`config.mk`:
```
export PLATFORM = ihp-sg13g2
export DESIGN_NAME = inst_fetch_flat
export DESIGN_NICKNAME = d
export VERILOG_FILES = /design/src/rtl/inst_fetch_if.sv /design/src/rtl/inst_fetch.sv /design/src/flat_wrapper.sv
export SDC_FILE = /design/constraint.sdc
export NUM_CORES = 1
export LEC_CHECK = 0
export BUFFER_PORTS_ARGS = -buffer_cell sg13g2_buf_4
export CORE_UTILIZATION = 50
export CTS_CLUSTER_SIZE = 4
export DETAILED_ROUTE_END_ITERATION = 8
export PLACE_DENSITY_LB_ADDON = 0.25
export SETUP_SLACK_MARGIN = 0.2
export SLEW_MARGIN = 10
export SYNTH_ARGS = -nofsm -noshare
export SYNTH_HDL_FRONTEND = slang
export SYNTH_SLANG_ARGS = --single-unit
```
`constraint.sdc`:
```
create_clock -name clk -period 2.7 [get_ports clk]
set_clock_uncertainty 0.1 [all_clocks]
set_input_delay 0.54 -clock clk [delete_from_list [all_inputs] [get_ports clk]]
set_output_delay 0.54 -clock clk [all_outputs]
set_load 0.005 [all_outputs]
```
`src/rtl/inst_fetch_if.sv`:
```
// rtl/inst_fetch_if.sv - fetch-stage bus: control inputs, instruction-ROM port and IF/ID outputs
interface inst_fetch_if #(
  parameter int ADDR_W = 32,
  parameter int INST_W = 32
);
  logic [1:0]        stall;
  logic              branch_flag;
  logic [ADDR_W-1:0] branch_target;
  logic              flush;
  logic [ADDR_W-1:0] new_pc;
  logic              rom_ce;
  logic [ADDR_W-1:0] rom_addr;
  logic [INST_W-1:0] rom_inst;
  logic [ADDR_W-1:0] id_pc;
  logic [INST_W-1:0] id_inst;
  logic              id_valid;

  modport master (
    input  stall, branch_flag, branch_target, flush, new_pc, rom_inst,
    output rom_ce, rom_addr, id_pc, id_inst, id_valid
  );

  modport slave (
    output stall, branch_flag, branch_target, flush, new_pc, rom_inst,
    input  rom_ce, rom_addr, id_pc, id_inst, id_valid
  );
endinterface

```
`src/rtl/inst_fetch.sv`:
```
// rtl/inst_fetch.sv - IF stage: PC register, ROM fetch, IF/ID register with stall, delayed branch and flush
module inst_fetch #(
  parameter int              ADDR_W   = 32,
  parameter int              INST_W   = 32,
  parameter logic [ADDR_W-1:0] RESET_PC = '0
) (
  input  logic          clk,
  input  logic          rst,
  inst_fetch_if.master  if_bus
);

  localparam logic [ADDR_W-1:0] ALIGN_MASK = ~ADDR_W'(3);

  logic              rom_ce_q;
  logic [ADDR_W-1:0] pc_q, pc_d;
  logic [ADDR_W-1:0] id_pc_q, id_pc_d;
  logic [INST_W-1:0] id_inst_q, id_inst_d;
  logic              id_valid_q, id_valid_d;
  logic              hold_pc;

  // stall=2'b10 is not a legal control encoding; treat it as a full hold
  assign hold_pc = if_bus.stall[0] | if_bus.stall[1];

  always_comb begin
    pc_d = pc_q;
    if (!rom_ce_q) begin
      pc_d = RESET_PC;
    end else if (if_bus.flush) begin
      pc_d = if_bus.new_pc & ALIGN_MASK;
    end else if (hold_pc) begin
      pc_d = pc_q;
    end else if (if_bus.branch_flag) begin
      pc_d = if_bus.branch_target & ALIGN_MASK;
    end else begin
      pc_d = pc_q + ADDR_W'(4);
    end
  end

  always_comb begin
    id_pc_d    = id_pc_q;
    id_inst_d  = id_inst_q;
    id_valid_d = id_valid_q;
    if (if_bus.flush) begin
      id_pc_d    = '0;
      id_inst_d  = '0;
      id_valid_d = 1'b0;
    end else if (if_bus.stall[1]) begin
      id_pc_d    = id_pc_q;
      id_inst_d  = id_inst_q;
      id_valid_d = id_valid_q;
    end else if (if_bus.stall[0]) begin
      id_pc_d    = '0;
      id_inst_d  = '0;
      id_valid_d = 1'b0;
    end else begin
      // zero-latency ROM: the word for pc_q is captured at the edge that advances pc
      id_pc_d    = pc_q;
      id_inst_d  = if_bus.rom_inst;
      id_valid_d = rom_ce_q;
    end
  end

  always_ff @(posedge clk or posedge rst) begin
    if (rst) begin
      rom_ce_q   <= 1'b0;
      pc_q       <= RESET_PC;
      id_pc_q    <= '0;
      id_inst_q  <= '0;
      id_valid_q <= 1'b0;
    end else begin
      rom_ce_q   <= 1'b1;
      pc_q       <= pc_d;
      id_pc_q    <= id_pc_d;
      id_inst_q  <= id_inst_d;
      id_valid_q <= id_valid_d;
    end
  end

  assign if_bus.rom_ce   = rom_ce_q;
  assign if_bus.rom_addr = pc_q;
  assign if_bus.id_pc    = id_pc_q;
  assign if_bus.id_inst  = id_inst_q;
  assign if_bus.id_valid = id_valid_q;

endmodule

```
`src/flat_wrapper.sv`:
```
// flat-port wrapper written by rule: the top's interface ports become plain ports
module inst_fetch_flat 
#(
  parameter int              ADDR_W   = 32,
  parameter int              INST_W   = 32,
  parameter logic [ADDR_W-1:0] RESET_PC = '0
)
  (clk, rst, if_bus_stall, if_bus_branch_flag, if_bus_branch_target, if_bus_flush, if_bus_new_pc, if_bus_rom_inst, if_bus_rom_ce, if_bus_rom_addr, if_bus_id_pc, if_bus_id_inst, if_bus_id_valid);
  inst_fetch_if #(.ADDR_W(ADDR_W), .INST_W(INST_W)) if_bus_i ();
  input  logic clk;
  input  logic rst;
  input wire logic [$bits(if_bus_i.stall)-1:0] if_bus_stall;
  input wire logic [$bits(if_bus_i.branch_flag)-1:0] if_bus_branch_flag;
  input wire logic [$bits(if_bus_i.branch_target)-1:0] if_bus_branch_target;
  input wire logic [$bits(if_bus_i.flush)-1:0] if_bus_flush;
  input wire logic [$bits(if_bus_i.new_pc)-1:0] if_bus_new_pc;
  input wire logic [$bits(if_bus_i.rom_inst)-1:0] if_bus_rom_inst;
  output wire logic [$bits(if_bus_i.rom_ce)-1:0] if_bus_rom_ce;
  output wire logic [$bits(if_bus_i.rom_addr)-1:0] if_bus_rom_addr;
  output wire logic [$bits(if_bus_i.id_pc)-1:0] if_bus_id_pc;
  output wire logic [$bits(if_bus_i.id_inst)-1:0] if_bus_id_inst;
  output wire logic [$bits(if_bus_i.id_valid)-1:0] if_bus_id_valid;
  assign if_bus_i.stall = if_bus_stall;
  assign if_bus_i.branch_flag = if_bus_branch_flag;
  assign if_bus_i.branch_target = if_bus_branch_target;
  assign if_bus_i.flush = if_bus_flush;
  assign if_bus_i.new_pc = if_bus_new_pc;
  assign if_bus_i.rom_inst = if_bus_rom_inst;
  assign if_bus_rom_ce = if_bus_i.rom_ce;
  assign if_bus_rom_addr = if_bus_i.rom_addr;
  assign if_bus_id_pc = if_bus_i.id_pc;
  assign if_bus_id_inst = if_bus_i.id_inst;
  assign if_bus_id_valid = if_bus_i.id_valid;
  inst_fetch #(.ADDR_W(ADDR_W), .INST_W(INST_W), .RESET_PC(RESET_PC)) u_core (.clk(clk), .rst(rst), .if_bus(if_bus_i));
endmodule
```
-- Word-level counts from Yosys, hierarchy flattened
Index checks and enable logic that the tools add are counted.
- bits in registers: 98
- output and inout bits: 98
- $add $sub $neg: 1
- eq/ne operators: 2
- multiplexer cells: 13
- bitwise gates (word level): 1
- operators by type and width (kind ; count):
    $mux 32 ; 10
    $add 32x3->32 const B ; 1
    $mux 1 ; 3
    $ne 3x3->1 const B ; 1
    $ne 2x1->1 const B ; 1
    $or 1x1->1 ; 1

-- Logic depth before layout (Yosys ltp)
Gate-level depths: netlist of the first run.
- depth after elaboration: 5
- mapped depth: 9
- depth with buffers taken out: 5

-- Worst setup path after synthesis of the first run
Ideal clock, no wire load.
- path type: in2reg
- from: in if_bus_flush
- to: reg u_core.pc_q[11] (netlist: u_core.if_bus.rom_addr[11])
- library setup time: 0.138 ns
- arrival: 1.267 ns
- required time: 2.462 ns
- setup slack: 1.194 ns
- stages: 6
- cell sequence: buf_1 -> buf_1 -> buf_1 -> buf_2 -> nand2_1 -> a221oi_1
- word-level cells in the longest chain between the ends: 2
- ends and longest elaborated chain (what ; line ; text):
    from (decl) ; flat_wrapper.sv:15 ; input wire logic [$bits(if_bus_i.flush)-1:0] if_bus_flush;
    $mux 32 ; inst_fetch.sv:28 ; end else if (if_bus.flush) begin
    $mux 32 ; inst_fetch.sv:26 ; if (!rom_ce_q) begin
    to (signal assigned) ; inst_fetch.sv:72 ; pc_q <= pc_d;
    to (decl) ; inst_fetch.sv:15 ; logic [ADDR_W-1:0] pc_q, pc_d;
Parallel ways exist; a longest one is shown, timed or not.
A chain may end at the register's enable or synchronous reset.

-- Final worst setup path of the first run
- from: in if_bus_flush
- to: reg u_core.id_inst_q[15] (netlist: u_core.if_bus.id_inst[15])
- word-level cells in the longest chain between the ends: 1
- ends and longest elaborated chain (what ; line ; text):
    $ne 2x1->1 (no line) / $mux 32 (equally long branches) ; n/a ;
    to (signal assigned) ; inst_fetch.sv:74 ; id_inst_q <= id_inst_d;
    to (decl) ; inst_fetch.sv:17 ; logic [INST_W-1:0] id_inst_q, id_inst_d;
Parallel ways exist; a longest one is shown, timed or not.

==> results of run 1 <==
[power by group]
group / switching [mW] / internal (mW)
sequential: 0.0491 / 1.95
combinational: 0.141 / 0.178
clock: 0.347 / 0.449
[area by class of cell]
type | count | area (µm²) | share of cell area
clock buffer | 17 | 392 | 0.0327
clock inverter | 2 | 10.9 | 0.000907
inverter | 73 | 399 | 0.0333
multi-input combinational | 328 | 3350 | 0.279
sequential | 94 | 4600 | 0.384
tie | 5 | 36.3 | 0.00302
timing repair buffer | 251 | 3210 | 0.267
[metrics by stage]
step | std cells | util
finish | 770 | 0.680
global placement | 751 | 0.657
global route | 770 | 0.680
CTS | 770 | 0.680
detailed placement | 751 | 0.657
floorplan | 558 | -
[path summary, 6_finish.rpt]
kind,slack (ns),to
min in group asynchronous,0.42,u_core.if_bus.id_inst[20]
setup reg to reg,1.04,u_core.if_bus.rom_addr[31]
setup / recovery,0.94,u_core.if_bus.id_inst[15]
hold reg to reg,0.20,u_core.if_bus.id_inst[0]
max in group asynchronous,1.33,u_core.if_bus.rom_addr[20]
hold / removal,0.20,u_core.if_bus.id_inst[0]
[layout by cell type, fill, tap and decap left out, types with 13 or more instances in the layout]
master	instances
sg13g2_nand2_1	31
sg13g2_a21oi_1	17
sg13g2_and2_1	15
sg13g2_nand3_1	27
sg13g2_buf_4	192
sg13g2_a22oi_1	71
sg13g2_dfrbpq_1	94
sg13g2_inv_1	74
sg13g2_o21ai_1	43
sg13g2_nand4_1	15
sg13g2_a221oi_1	13
sg13g2_buf_8	16
sg13g2_buf_1	60
sg13g2_nand2b_1	14
[kinds of logic after synthesis]
logic type                Yosys count  share of synthesized area
other                               2                    0.00161
DFF                                94                      0.512
and+or+nand+nor                   170                      0.181
buffers and inverters             131                      0.115
AOI/OAI and AO/OA                 147                      0.171
xor gates and xnor gates            6                    0.00968
muxes                               5                     0.0101
[per-layer routing]
metal | GRT usage | up-vias | part of all wire
Metal2 | 0.281 | 2252 | 0.53
Metal4 | 0.00144 | 3 | 0.044
Metal3 | 0.160 | 177 | 0.42
Metal5 | 0 | - | 0.00070
Metal1 | - | 2435 | -
[state kept, by name, indices dropped and copies added (netlist names)]
signal	count
u_core.if_bus.id_valid	1
u_core.if_bus.id_inst	32
u_core.if_bus.rom_ce	1
u_core.if_bus.rom_addr	30
u_core.if_bus.id_pc	30
[critical path, delay by kind of cell]
kind	cells	cell delay, ns
compound gates	1	0.12
simple gates	1	0.45
buf+inv	5	0.77
==> impl_results.rst, run 1 <==
.. list-table::
   :header-rows: 1

   * - Metric
     - Value
   * - Share of the yosys chip area belonging to registers
     - 0.512
   * - Worst setup margin
     - 0.943 ns
   * - Number of cells on the worst hold path
     - 2
   * - Tmin final
     - 1.76 ns
   * - Fillers
     - 847
   * - Residual DRC
     - 0
   * - Register clock-pin slew on the reported worst setup and hold paths
     - 0.04 ns
   * - Syn_area_per_cell
     - 16.2 µm²
   * - Wire length on Metal3
     - 9770 µm
   * - Cell accounting for the most synthesized area
     - sg13g2_dfrbpq_1
   * - Final Hold Viols
     - 0
   * - Initial antenna violation count
     - 0
   * - Clock tree from TritonCTS
     - done
   * - P per Cell Area
     - 260 nW/µm²
   * - Post-CTS setup buffer count
     - 0
   * - Cells after synthesis
     - 555
   * - Core region area
     - 17700 µm²
   * - Status
     - finished, violations left
   * - Critical Path Source Type
     - input port
   * - Cells along the critical path
     - buf_4, nor3_1, buf_1, buf_1, buf_1, a22oi_1, inv_1
   * - CTS H-tree lvls
     - 4
   * - Detailed-route via count
     - 4867
   * - Inserted Clock Buffers
     - 17
   * - Routed wire length per instance
     - 29.9 µm
   * - Most numerous cell in the Yosys netlist
     - sg13g2_dfrbpq_1
   * - Placed Area
     - 11600 µm²
   * - Data arrival at the endpoint of the critical path
     - 1.88 ns
   * - Count of inserted tapcells
     - 0
   * - Largest fanout on the critical path
     - 8
   * - Relative slew slack
     - 0.782
   * - GRT overflow
     - 0
   * - Iter 0 DRT Violations
     - 384
   * - Worst Max-Slew Pin Slew
     - 0.547 ns
   * - Nets@finish
     - 872
   * - Period utilization
     - 0.651
   * - Chip Width
     - 169 µm
   * - Master of the slowest instance on the critical path
     - sg13g2_nor3_1
   * - Hold Path Class
     - flop to flop
   * - Dominant register cell in the synthesized netlist
     - sg13g2_dfrbpq_1
   * - Overall power consumption
     - 3.12 mW
   * - Violations in the final reports
     - max-fanout violations
   * - TritonCTS Sinks
     - 94
   * - I/O pin cnt
     - 200
   * - Max stage delay on crit path
     - 0.45 ns
   * - Number of violations of the max-capacitance limit
     - 0
   * - Crit. End Element
     - flop
   * - Pins over their fanout limit
     - 1
   * - Number of antenna diodes
     - 0
   * - Static power due to leakage
     - 450 nW
   * - Placement row count
     - 35
   * - Maximum number of pins on one net before global-route repair
     - 17
   * - Top area cells in the synthesized netlist
     - sg13g2_dfrbpq_1 51%, sg13g2_a22oi_1 8.6%, sg13g2_inv_1 4.4%
   * - Worst hold path startpoint
     - u_core.if_bus.id_inst[0]
   * - Top post-synthesis cells by count
     - 94 x sg13g2_dfrbpq_1, 72 x sg13g2_inv_1, 71 x sg13g2_a22oi_1
   * - Port Buffer Count
     - 191
   * - Total negative slack
     - 0 ns
   * - Number of flip-flops and latches in the synthesized netlist
     - 94
   * - Global-route total usage across every layer
     - 0.107
   * - Max Freq
     - 0.569 GHz
   * - Overall die area
     - 28600 µm²
   * - Fraction of final layout cells with drive strength greater than 1
     - 0.271
   * - First-pass GRT wire length
     - 34600 µm
   * - Routed Antenna Nets
     - 0
   * - Clock root buffer master
     - sg13g2_buf_4
   * - Worst IR drop on VDD
     - 0.00590 V
   * - Vias per Instance
     - 6.32
   * - Unrepaired setup endpoints after global routing
     - false
   * - Count of instances resized after the clock tree is built
     - 0
   * - Post-detail-place hpwl
     - 18700 µm
   * - Count of hold-fix buffers inserted at cts
     - 0
   * - Most common cell type on the critical path
     - sg13g2_buf_1
   * - Routed length on Metal2
     - 12200 µm
   * - Longest Clk Path Bufs
     - 2
   * - Worst hold-check slack
     - 0.203 ns
   * - Yosys warning count
     - 1
   * - Area share of the largest cell type after synthesis
     - 0.512
   * - Layout overhead on the synthesized area
     - 33.4%
   * - Final instance area
     - 12000 µm²
   * - Final-report setup violation count
     - 0
   * - Total wire length
     - 23000 µm
   * - Metal4 wire len
     - 1010 µm
   * - Via count of the first global-routing pass
     - 4868
   * - Final weighted congestion in routability-driven placement
     - 0.562
   * - Clock latency at the later pin of the worst-skew pair
     - 0.34 ns
   * - Critical path start-end classification
     - input port to flop
   * - Crit path from
     - if_bus_flush
   * - Iteration count of the initial detailed-routing pass
     - 5
   * - DIE HEIGHT
     - 169 µm
   * - Register-to-Register Path Depth
     - 5
   * - Launch instance of the worst register-to-register path
     - u_core.if_bus.rom_addr[19]
   * - Fin. max-slew vios
     - 0
   * - Starting utilization of the core area
     - 0.510
   * - Req. time, crit path
     - 2.82 ns
   * - Cell Area, Synth
     - 9000 µm²
   * - Post-placement setup slack
     - 0.645 ns
   * - Cell variety after synth
     - 33
No activity file was read; power rests on OpenSTA's default activity.
==> inputs of run 2 (changes only) <==
- CORE_UTILIZATION: 50 -> 46
- clock period: 2.7 -> 1.6 ns (I/O delays scaled with it)
==> run 2 against run 1 <==
  * Largest power group unchanged
  * Clock-buffer cell count is 13 higher
  * Via count is 3.6% higher
  * The flow still finishes with violations (max-fanout violations)
  * Combinational power is 91% higher
  * Total power is 100% higher
  * Clock power grew to 2.9 times the previous value
  * Register-to-register slack worse by 0.80 ns
  * Final cell count is 8.2% higher
  * Final area is 8.0% higher
  * Core utilization is 0.42 points higher
==> impl_results.rst, run 2 (same netlist as run 1, synthesis figures left out) <==
.. list-table::
   :header-rows: 1

   * - Metric
     - Value
   * - Status
     - finished, violations left
   * - Violations in the final reports
     - max-fanout violations
   * - Most common cell type on the critical path
     - sg13g2_and4_2
   * - Req. time, crit path
     - 1.67 ns
   * - Overall die area
     - 30600 µm²
   * - Tmin final
     - 1.36 ns
   * - Hold Path Class
     - input port to flop
   * - Master of the slowest instance on the critical path
     - sg13g2_and4_2
   * - Clock share of power
     - 0.370
   * - Pins over their fanout limit
     - 1
   * - Most frequent cells in the layout
     - 191 x sg13g2_buf_4, 98 x sg13g2_buf_1, 92 x sg13g2_dfrbpq_1
   * - Starting utilization of the core area
     - 0.475
   * - Largest fanout on the critical path
     - 7
   * - Count of hold-fix buffers inserted at cts
     - 0
   * - Final Hold Viols
     - 0
   * - Core region area
     - 18900 µm²
   * - Total wire length
     - 24200 µm
   * - Worst Max-Slew Pin Slew
     - 0.323 ns
   * - Layout overhead on the synthesized area
     - 44.0%
   * - Cells along the critical path
     - and4_2, and4_2, buf_1, nand4_1, xor2_1, o21ai_1
   * - Vias per Instance
     - 6.06
   * - Clock root buffer master
     - sg13g2_buf_8
   * - DIE HEIGHT
     - 175 µm
   * - Switching power
     - 1.08 mW
   * - Number of cells on the worst hold path
     - 3
   * - Max stage delay on crit path
     - 0.28 ns
   * - Critical Path Source Type
     - flop
   * - Post-placement setup slack
     - 0.114 ns
   * - Total negative slack
     - 0 ns
   * - Fillers
     - 913
   * - Port Buffer Count
     - 191
   * - Final-report setup violation count
     - 0
   * - Combinational cell fraction of total power
     - 0.097
   * - Fin. max-slew vios
     - 0
   * - P per Cell Area
     - 486 nW/µm²
   * - Placed Area
     - 12000 µm²
   * - Critical path start-end classification
     - flop to flop
   * - Delay-heaviest family, CP
     - simple AND/OR/NAND/NOR gates
   * - Static power due to leakage
     - 484 nW
   * - Longest Clk Path Bufs
     - 2
   * - I/O pin cnt
     - 200
   * - Most common library cell in the layout ignoring fill and taps
     - sg13g2_buf_4
   * - Inserted Clock Buffers
     - 17
   * - Net switching fraction of the power
     - 0.171
   * - Clock tree from TritonCTS
     - done
   * - Post-detail-place hpwl
     - 20000 µm
   * - Sequential Power Share
     - 0.533
   * - Period utilization
     - 0.851
   * - Number of violations of the max-capacitance limit
     - 0
   * - Final weighted congestion in routability-driven placement
     - 0.582
   * - Fraction of final layout cells with drive strength greater than 1
     - 0.294
   * - Unrepaired setup endpoints after global routing
     - true
   * - First-pass GRT wire length
     - 36500 µm
   * - Detailed-route via count
     - 5044
   * - Register-to-Register Path Depth
     - 6
   * - Global-route total usage across every layer
     - 0.106
   * - Routed Antenna Nets
     - 0
   * - Routed wire length per instance
     - 29.1 µm
   * - Share of the core filled with cells
     - 0.684
   * - Relative slew slack
     - 0.871
   * - Max Freq
     - 0.734 GHz
   * - Register clock-pin slew on the reported worst setup and hold paths
     - 0.03 ns
   * - Data arrival at the endpoint of the critical path
     - 1.43 ns
   * - Power Internal
     - 5.22 mW
   * - Number of antenna diodes
     - 0
   * - Final instance area
     - 13000 µm²
   * - Placement row count
     - 36
   * - Residual DRC
     - 0
   * - CTS H-tree lvls
     - 4
   * - Initial antenna violation count
     - 0
   * - Chip Width
     - 175 µm
   * - Iter 0 DRT Violations
     - 353
   * - Crit. End Element
     - flop
   * - Iteration count of the initial detailed-routing pass
     - 5
   * - Worst Path Buf+Inv
     - 1
   * - Logic depth of the worst setup path including buffers
     - 6
   * - GRT overflow
     - 0
   * - Clock latency at the later pin of the worst-skew pair
     - 0.30 ns
   * - Count of inserted tapcells
     - 0
   * - Worst setup margin
     - 0.238 ns
   * - Maximum number of pins on one net before global-route repair
     - 17
   * - Worst IR drop on VDD
     - 0.0131 V
   * - Nets@finish
     - 922
   * - TritonCTS Sinks
     - 94
   * - Flip-flop count of the largest register, all copies and words added
     - 32
   * - Via count of the first global-routing pass
     - 5001
run 2: area by class of cell:
class | instances | area [µm²] | share of cell area
tie | 5 | 36.3 | 0.00280
clock inverter | 2 | 10.9 | 0.000840
inverter | 73 | 405 | 0.0312
sequential | 94 | 4610 | 0.356
multi-input combinational | 328 | 3390 | 0.262
timing repair buffer | 301 | 3660 | 0.283
clock buffer | 30 | 844 | 0.0651
run 2: through the flow:
stage,cells,hold slack (ns),power (mW)
global route,833,0.0812,6.48
global placement,791,0.191,3.97
floorplan,558,0.185,3.62
CTS,826,0.0913,6.33
finish,833,0.107,6.30
detailed placement,791,0.195,3.99
run 2: what timing repair did:
action / 4_1_cts / 5_1_grt
hold endpoints to repair: 0 / 0
endpoints found under the setup margin: 16 / 18
resized for setup: 5 / 8
setup buffers: 3 / 7
pin swaps: 3 / 8
run 2: worst paths after layout:
kind	endpoint	slack, ns	from
worst max-delay path	u_core.if_bus.rom_addr[30]	0.24	u_core.if_bus.rom_addr[5]
worst min-delay path	u_core.if_bus.rom_addr[3]	0.11	if_bus_new_pc[3]
worst max register to register	u_core.if_bus.rom_addr[30]	0.24	u_core.if_bus.rom_addr[5]
worst min register to register	u_core.if_bus.id_pc[22]	0.20	u_core.if_bus.id_pc[22]
max in group asynchronous	u_core.if_bus.id_pc[29]	0.83	rst
min in group asynchronous	u_core.if_bus.id_inst[16]	0.14	rst
run 2: worst reg2reg max path, stage by stage, from the launching register on:
cell,delay (ns)
sg13g2_dfrbpq_2,0.19
sg13g2_and4_2,0.22
sg13g2_and4_2,0.28
sg13g2_buf_1,0.10
sg13g2_nand4_1,0.13
sg13g2_xor2_1,0.13
sg13g2_o21ai_1,0.09
run 2: power groups by stage:
stage          Combinational [mW]  Clock, mW  Sequential [mW]
5_1_grt                     0.663       2.46             3.36
3_3_place_gp                0.593          0             3.38
2_1_floorplan               0.244          0             3.38
4_1_cts                     0.607       2.37             3.36
6_report                    0.611       2.33             3.35
3_5_place_dp                0.605          0             3.38
run 2: layer usage:
layer / global-route usage / wire length, µm / share of wire / vias to the layer above
Metal5: 0 / 5 / 0.00021 / -
Metal4: 0.00148 / 765 / 0.032 / 2
Metal3: 0.168 / 10900 / 0.45 / 163
Metal2: 0.264 / 12600 / 0.52 / 2325
Metal1: - / - / - / 2554
==> inputs of run 3 (changes only) <==
--- a/config.mk
+++ b/config.mk
@@ -7,6 +7,6 @@
 export LEC_CHECK = 0
-export BUFFER_PORTS_ARGS = -buffer_cell sg13g2_buf_4
-export CORE_UTILIZATION = 46
+export CORE_UTILIZATION = 56
 export CTS_CLUSTER_SIZE = 4
 export DETAILED_ROUTE_END_ITERATION = 8
+export DONT_BUFFER_PORTS = 1
 export PLACE_DENSITY_LB_ADDON = 0.25
==> constraint.sdc (replaced) <==
create_clock -name clk -period 1.6 [get_ports clk]
set_clock_uncertainty 0.1 [all_clocks]
set_input_delay 0.48 -clock clk [delete_from_list [all_inputs] [get_ports clk]]
set_output_delay 0.48 -clock clk [all_outputs]
set_load 0.005 [all_outputs]
==> run 3 against run 2 <==
  * Critical endpoint is now u_core.if_bus.rom_addr[23]
  * Wire length fell by 11%
  * First-iteration DRC count fell by 22%
  * Sequential power barely moved
  * Combinational power fell by 46%
  * Setup slack got worse by 0.0035 ns
  * The flow still finishes with violations (max-fanout violations)
  * Final cell count fell by 25%
  * Critical path depth did not move
  * Maximum frequency fell by 0.26%
  * Clock-buffer cell count did not move
  * Register-to-register slack barely moved
  * Critical path type unchanged
  * Largest power group unchanged
==> impl_results.rst, run 3 (same netlist as run 1, synthesis figures left out) <==
.. list-table::
   :header-rows: 1

   * - Metric
     - Value
   * - Status
     - finished, violations left
   * - Violations in the final reports
     - max-fanout violations
   * - Clock tree from TritonCTS
     - done
   * - Overall power consumption
     - 5.16 mW
   * - Most frequent cells in the layout
     - 88 x sg13g2_dfrbpq_1, 76 x sg13g2_buf_1, 72 x sg13g2_inv_1
   * - Starting utilization of the core area
     - 0.571
   * - Data arrival at the endpoint of the critical path
     - 1.45 ns
   * - Total negative slack
     - 0 ns
   * - Placement row count
     - 33
   * - Fillers
     - 838
   * - DIE HEIGHT
     - 162 µm
   * - Final instance area
     - 9750 µm²
   * - Relative slew slack
     - 0.866
   * - I/O pin cnt
     - 200
   * - Max Freq
     - 0.733 GHz
   * - Count of inserted tapcells
     - 0
   * - Worst Max-Slew Pin Slew
     - 0.337 ns
   * - Initial antenna violation count
     - 0
   * - Number of cells on the worst hold path
     - 2
   * - Final Hold Viols
     - 0
   * - GRT overflow
     - 0
   * - Longest Clk Path Bufs
     - 2
   * - First-pass GRT wire length
     - 31900 µm
   * - Routed Antenna Nets
     - 0
   * - Worst setup margin
     - 0.235 ns
   * - Critical path start-end classification
     - flop to flop
   * - Period utilization
     - 0.853
   * - Unrepaired setup endpoints after global routing
     - true
   * - Flip-flop count of the largest register, all copies and words added
     - 32
   * - Chip Width
     - 162 µm
   * - Placed Area
     - 9060 µm²
   * - Master of the slowest instance on the critical path
     - sg13g2_and4_2
   * - Post-placement setup slack
     - 0.0916 ns
   * - Req. time, crit path
     - 1.69 ns
   * - Vias per Instance
     - 7.05
   * - Critical Path Source Type
     - flop
   * - Register clock-pin slew on the reported worst setup and hold paths
     - 0.04 ns
   * - Worst IR drop on VDD
     - 0.00900 V
   * - Number of antenna diodes
     - 0
   * - Iter 0 DRT Violations
     - 275
   * - Post-detail-place hpwl
     - 17100 µm
   * - Largest fanout on the critical path
     - 3
   * - Logic depth of the worst setup path including buffers
     - 6
   * - Crit. End Element
     - flop
   * - Most common library cell in the layout ignoring fill and taps
     - sg13g2_dfrbpq_1
   * - Hold Path Class
     - input port to flop
   * - Global-route total usage across every layer
     - 0.109
   * - CTS H-tree lvls
     - 4
   * - Via count of the first global-routing pass
     - 4230
   * - Static power due to leakage
     - 418 nW
   * - Clock latency at the later pin of the worst-skew pair
     - 0.34 ns
   * - Fin. max-slew vios
     - 0
   * - Number of violations of the max-capacitance limit
     - 0
   * - TritonCTS Sinks
     - 94
   * - Inserted Clock Buffers
     - 17
   * - Share of the core filled with cells
     - 0.619
   * - Fraction of final layout cells with drive strength greater than 1
     - 0.101
   * - P per Cell Area
     - 529 nW/µm²
   * - R2R Setup Slk
     - 0.23 ns
   * - Total wire length
     - 21600 µm
   * - Detailed-route via count
     - 4382
   * - Routed wire length per instance
     - 34.7 µm
   * - Max stage delay on crit path
     - 0.21 ns
   * - Maximum number of pins on one net before global-route repair
     - 46
   * - Worst Path Buf+Inv
     - 1
   * - Clock root buffer master
     - sg13g2_buf_4
   * - Port Buffer Count
     - 0
   * - Iteration count of the initial detailed-routing pass
     - 4
   * - Core region area
     - 15700 µm²
   * - Layout overhead on the synthesized area
     - 8.41%
   * - Pins over their fanout limit
     - 1
   * - Delay-heaviest family, CP
     - simple AND/OR/NAND/NOR gates
   * - Residual DRC
     - 0
   * - Tmin final
     - 1.37 ns
   * - Register-to-Register Path Depth
     - 6
   * - Nets@finish
     - 711
   * - Final-report setup violation count
     - 0
   * - Final weighted congestion in routability-driven placement
     - 0.578
   * - Cells along the critical path
     - and4_2, nand4_1, buf_1, nor3_2, mux2_1, a221oi_1
   * - Count of hold-fix buffers inserted at cts
     - 0
   * - Overall die area
     - 26200 µm²
[run 3: per-layer routing]
| metal | share of wire | track usage | routed length [µm] |
|---|---|---|---|
| Metal2 | 0.52 | 0.283 | 11100 |
| Metal5 | 0.000093 | 0 | 2 |
| Metal3 | 0.44 | 0.166 | 9430 |
| Metal4 | 0.047 | 0.00156 | 1010 |
[run 3: worst paths after layout]
kind / start / end
worst max-delay path: u_core.if_bus.rom_addr[2] / u_core.if_bus.rom_addr[23]
worst min-delay path: if_bus_new_pc[11] / u_core.if_bus.rom_addr[11]
worst max register to register: u_core.if_bus.rom_addr[2] / u_core.if_bus.rom_addr[23]
worst min register to register: u_core.if_bus.id_inst[0] / u_core.if_bus.id_inst[0]
max in group asynchronous: rst / u_core.if_bus.id_inst[8]
min in group asynchronous: rst / u_core.if_bus.rom_addr[31]
[run 3: area by class of cell]
class / instances / area [µm²] / area share
Clock buffer: 30 / 486 / 0.0499
Clock inverter: 2 / 10.9 / 0.00112
Inverter: 73 / 406 / 0.0417
Multi-Input combinational cell: 328 / 3400 / 0.348
Sequential cell: 94 / 4620 / 0.473
Tie cell: 5 / 36.3 / 0.00372
Timing Repair Buffer: 90 / 800 / 0.0820
[run 3: report_power, final]
part / total (mW) / switching [mW] / internal, mW
sequential: 3.36 / 0.0592 / 3.30
combinational: 0.329 / 0.207 / 0.122
clock: 1.47 / 0.619 / 0.849
[run 3: repair_timing]
item                                    4_1_cts  5_1_grt
endpoints found under the setup margin        8       19
pin swaps                                     2       13
setup buffers                                 6        7
gates resized for setup                       4       17
[run 3: per-stage QoR]
stage / hold WS [ns] / instances
CTS: 0.148 / 615
floorplan: 0.185 / 558
detailed placement: 0.209 / 577
global route: 0.130 / 622
finish: 0.160 / 622
global placement: 0.205 / 577
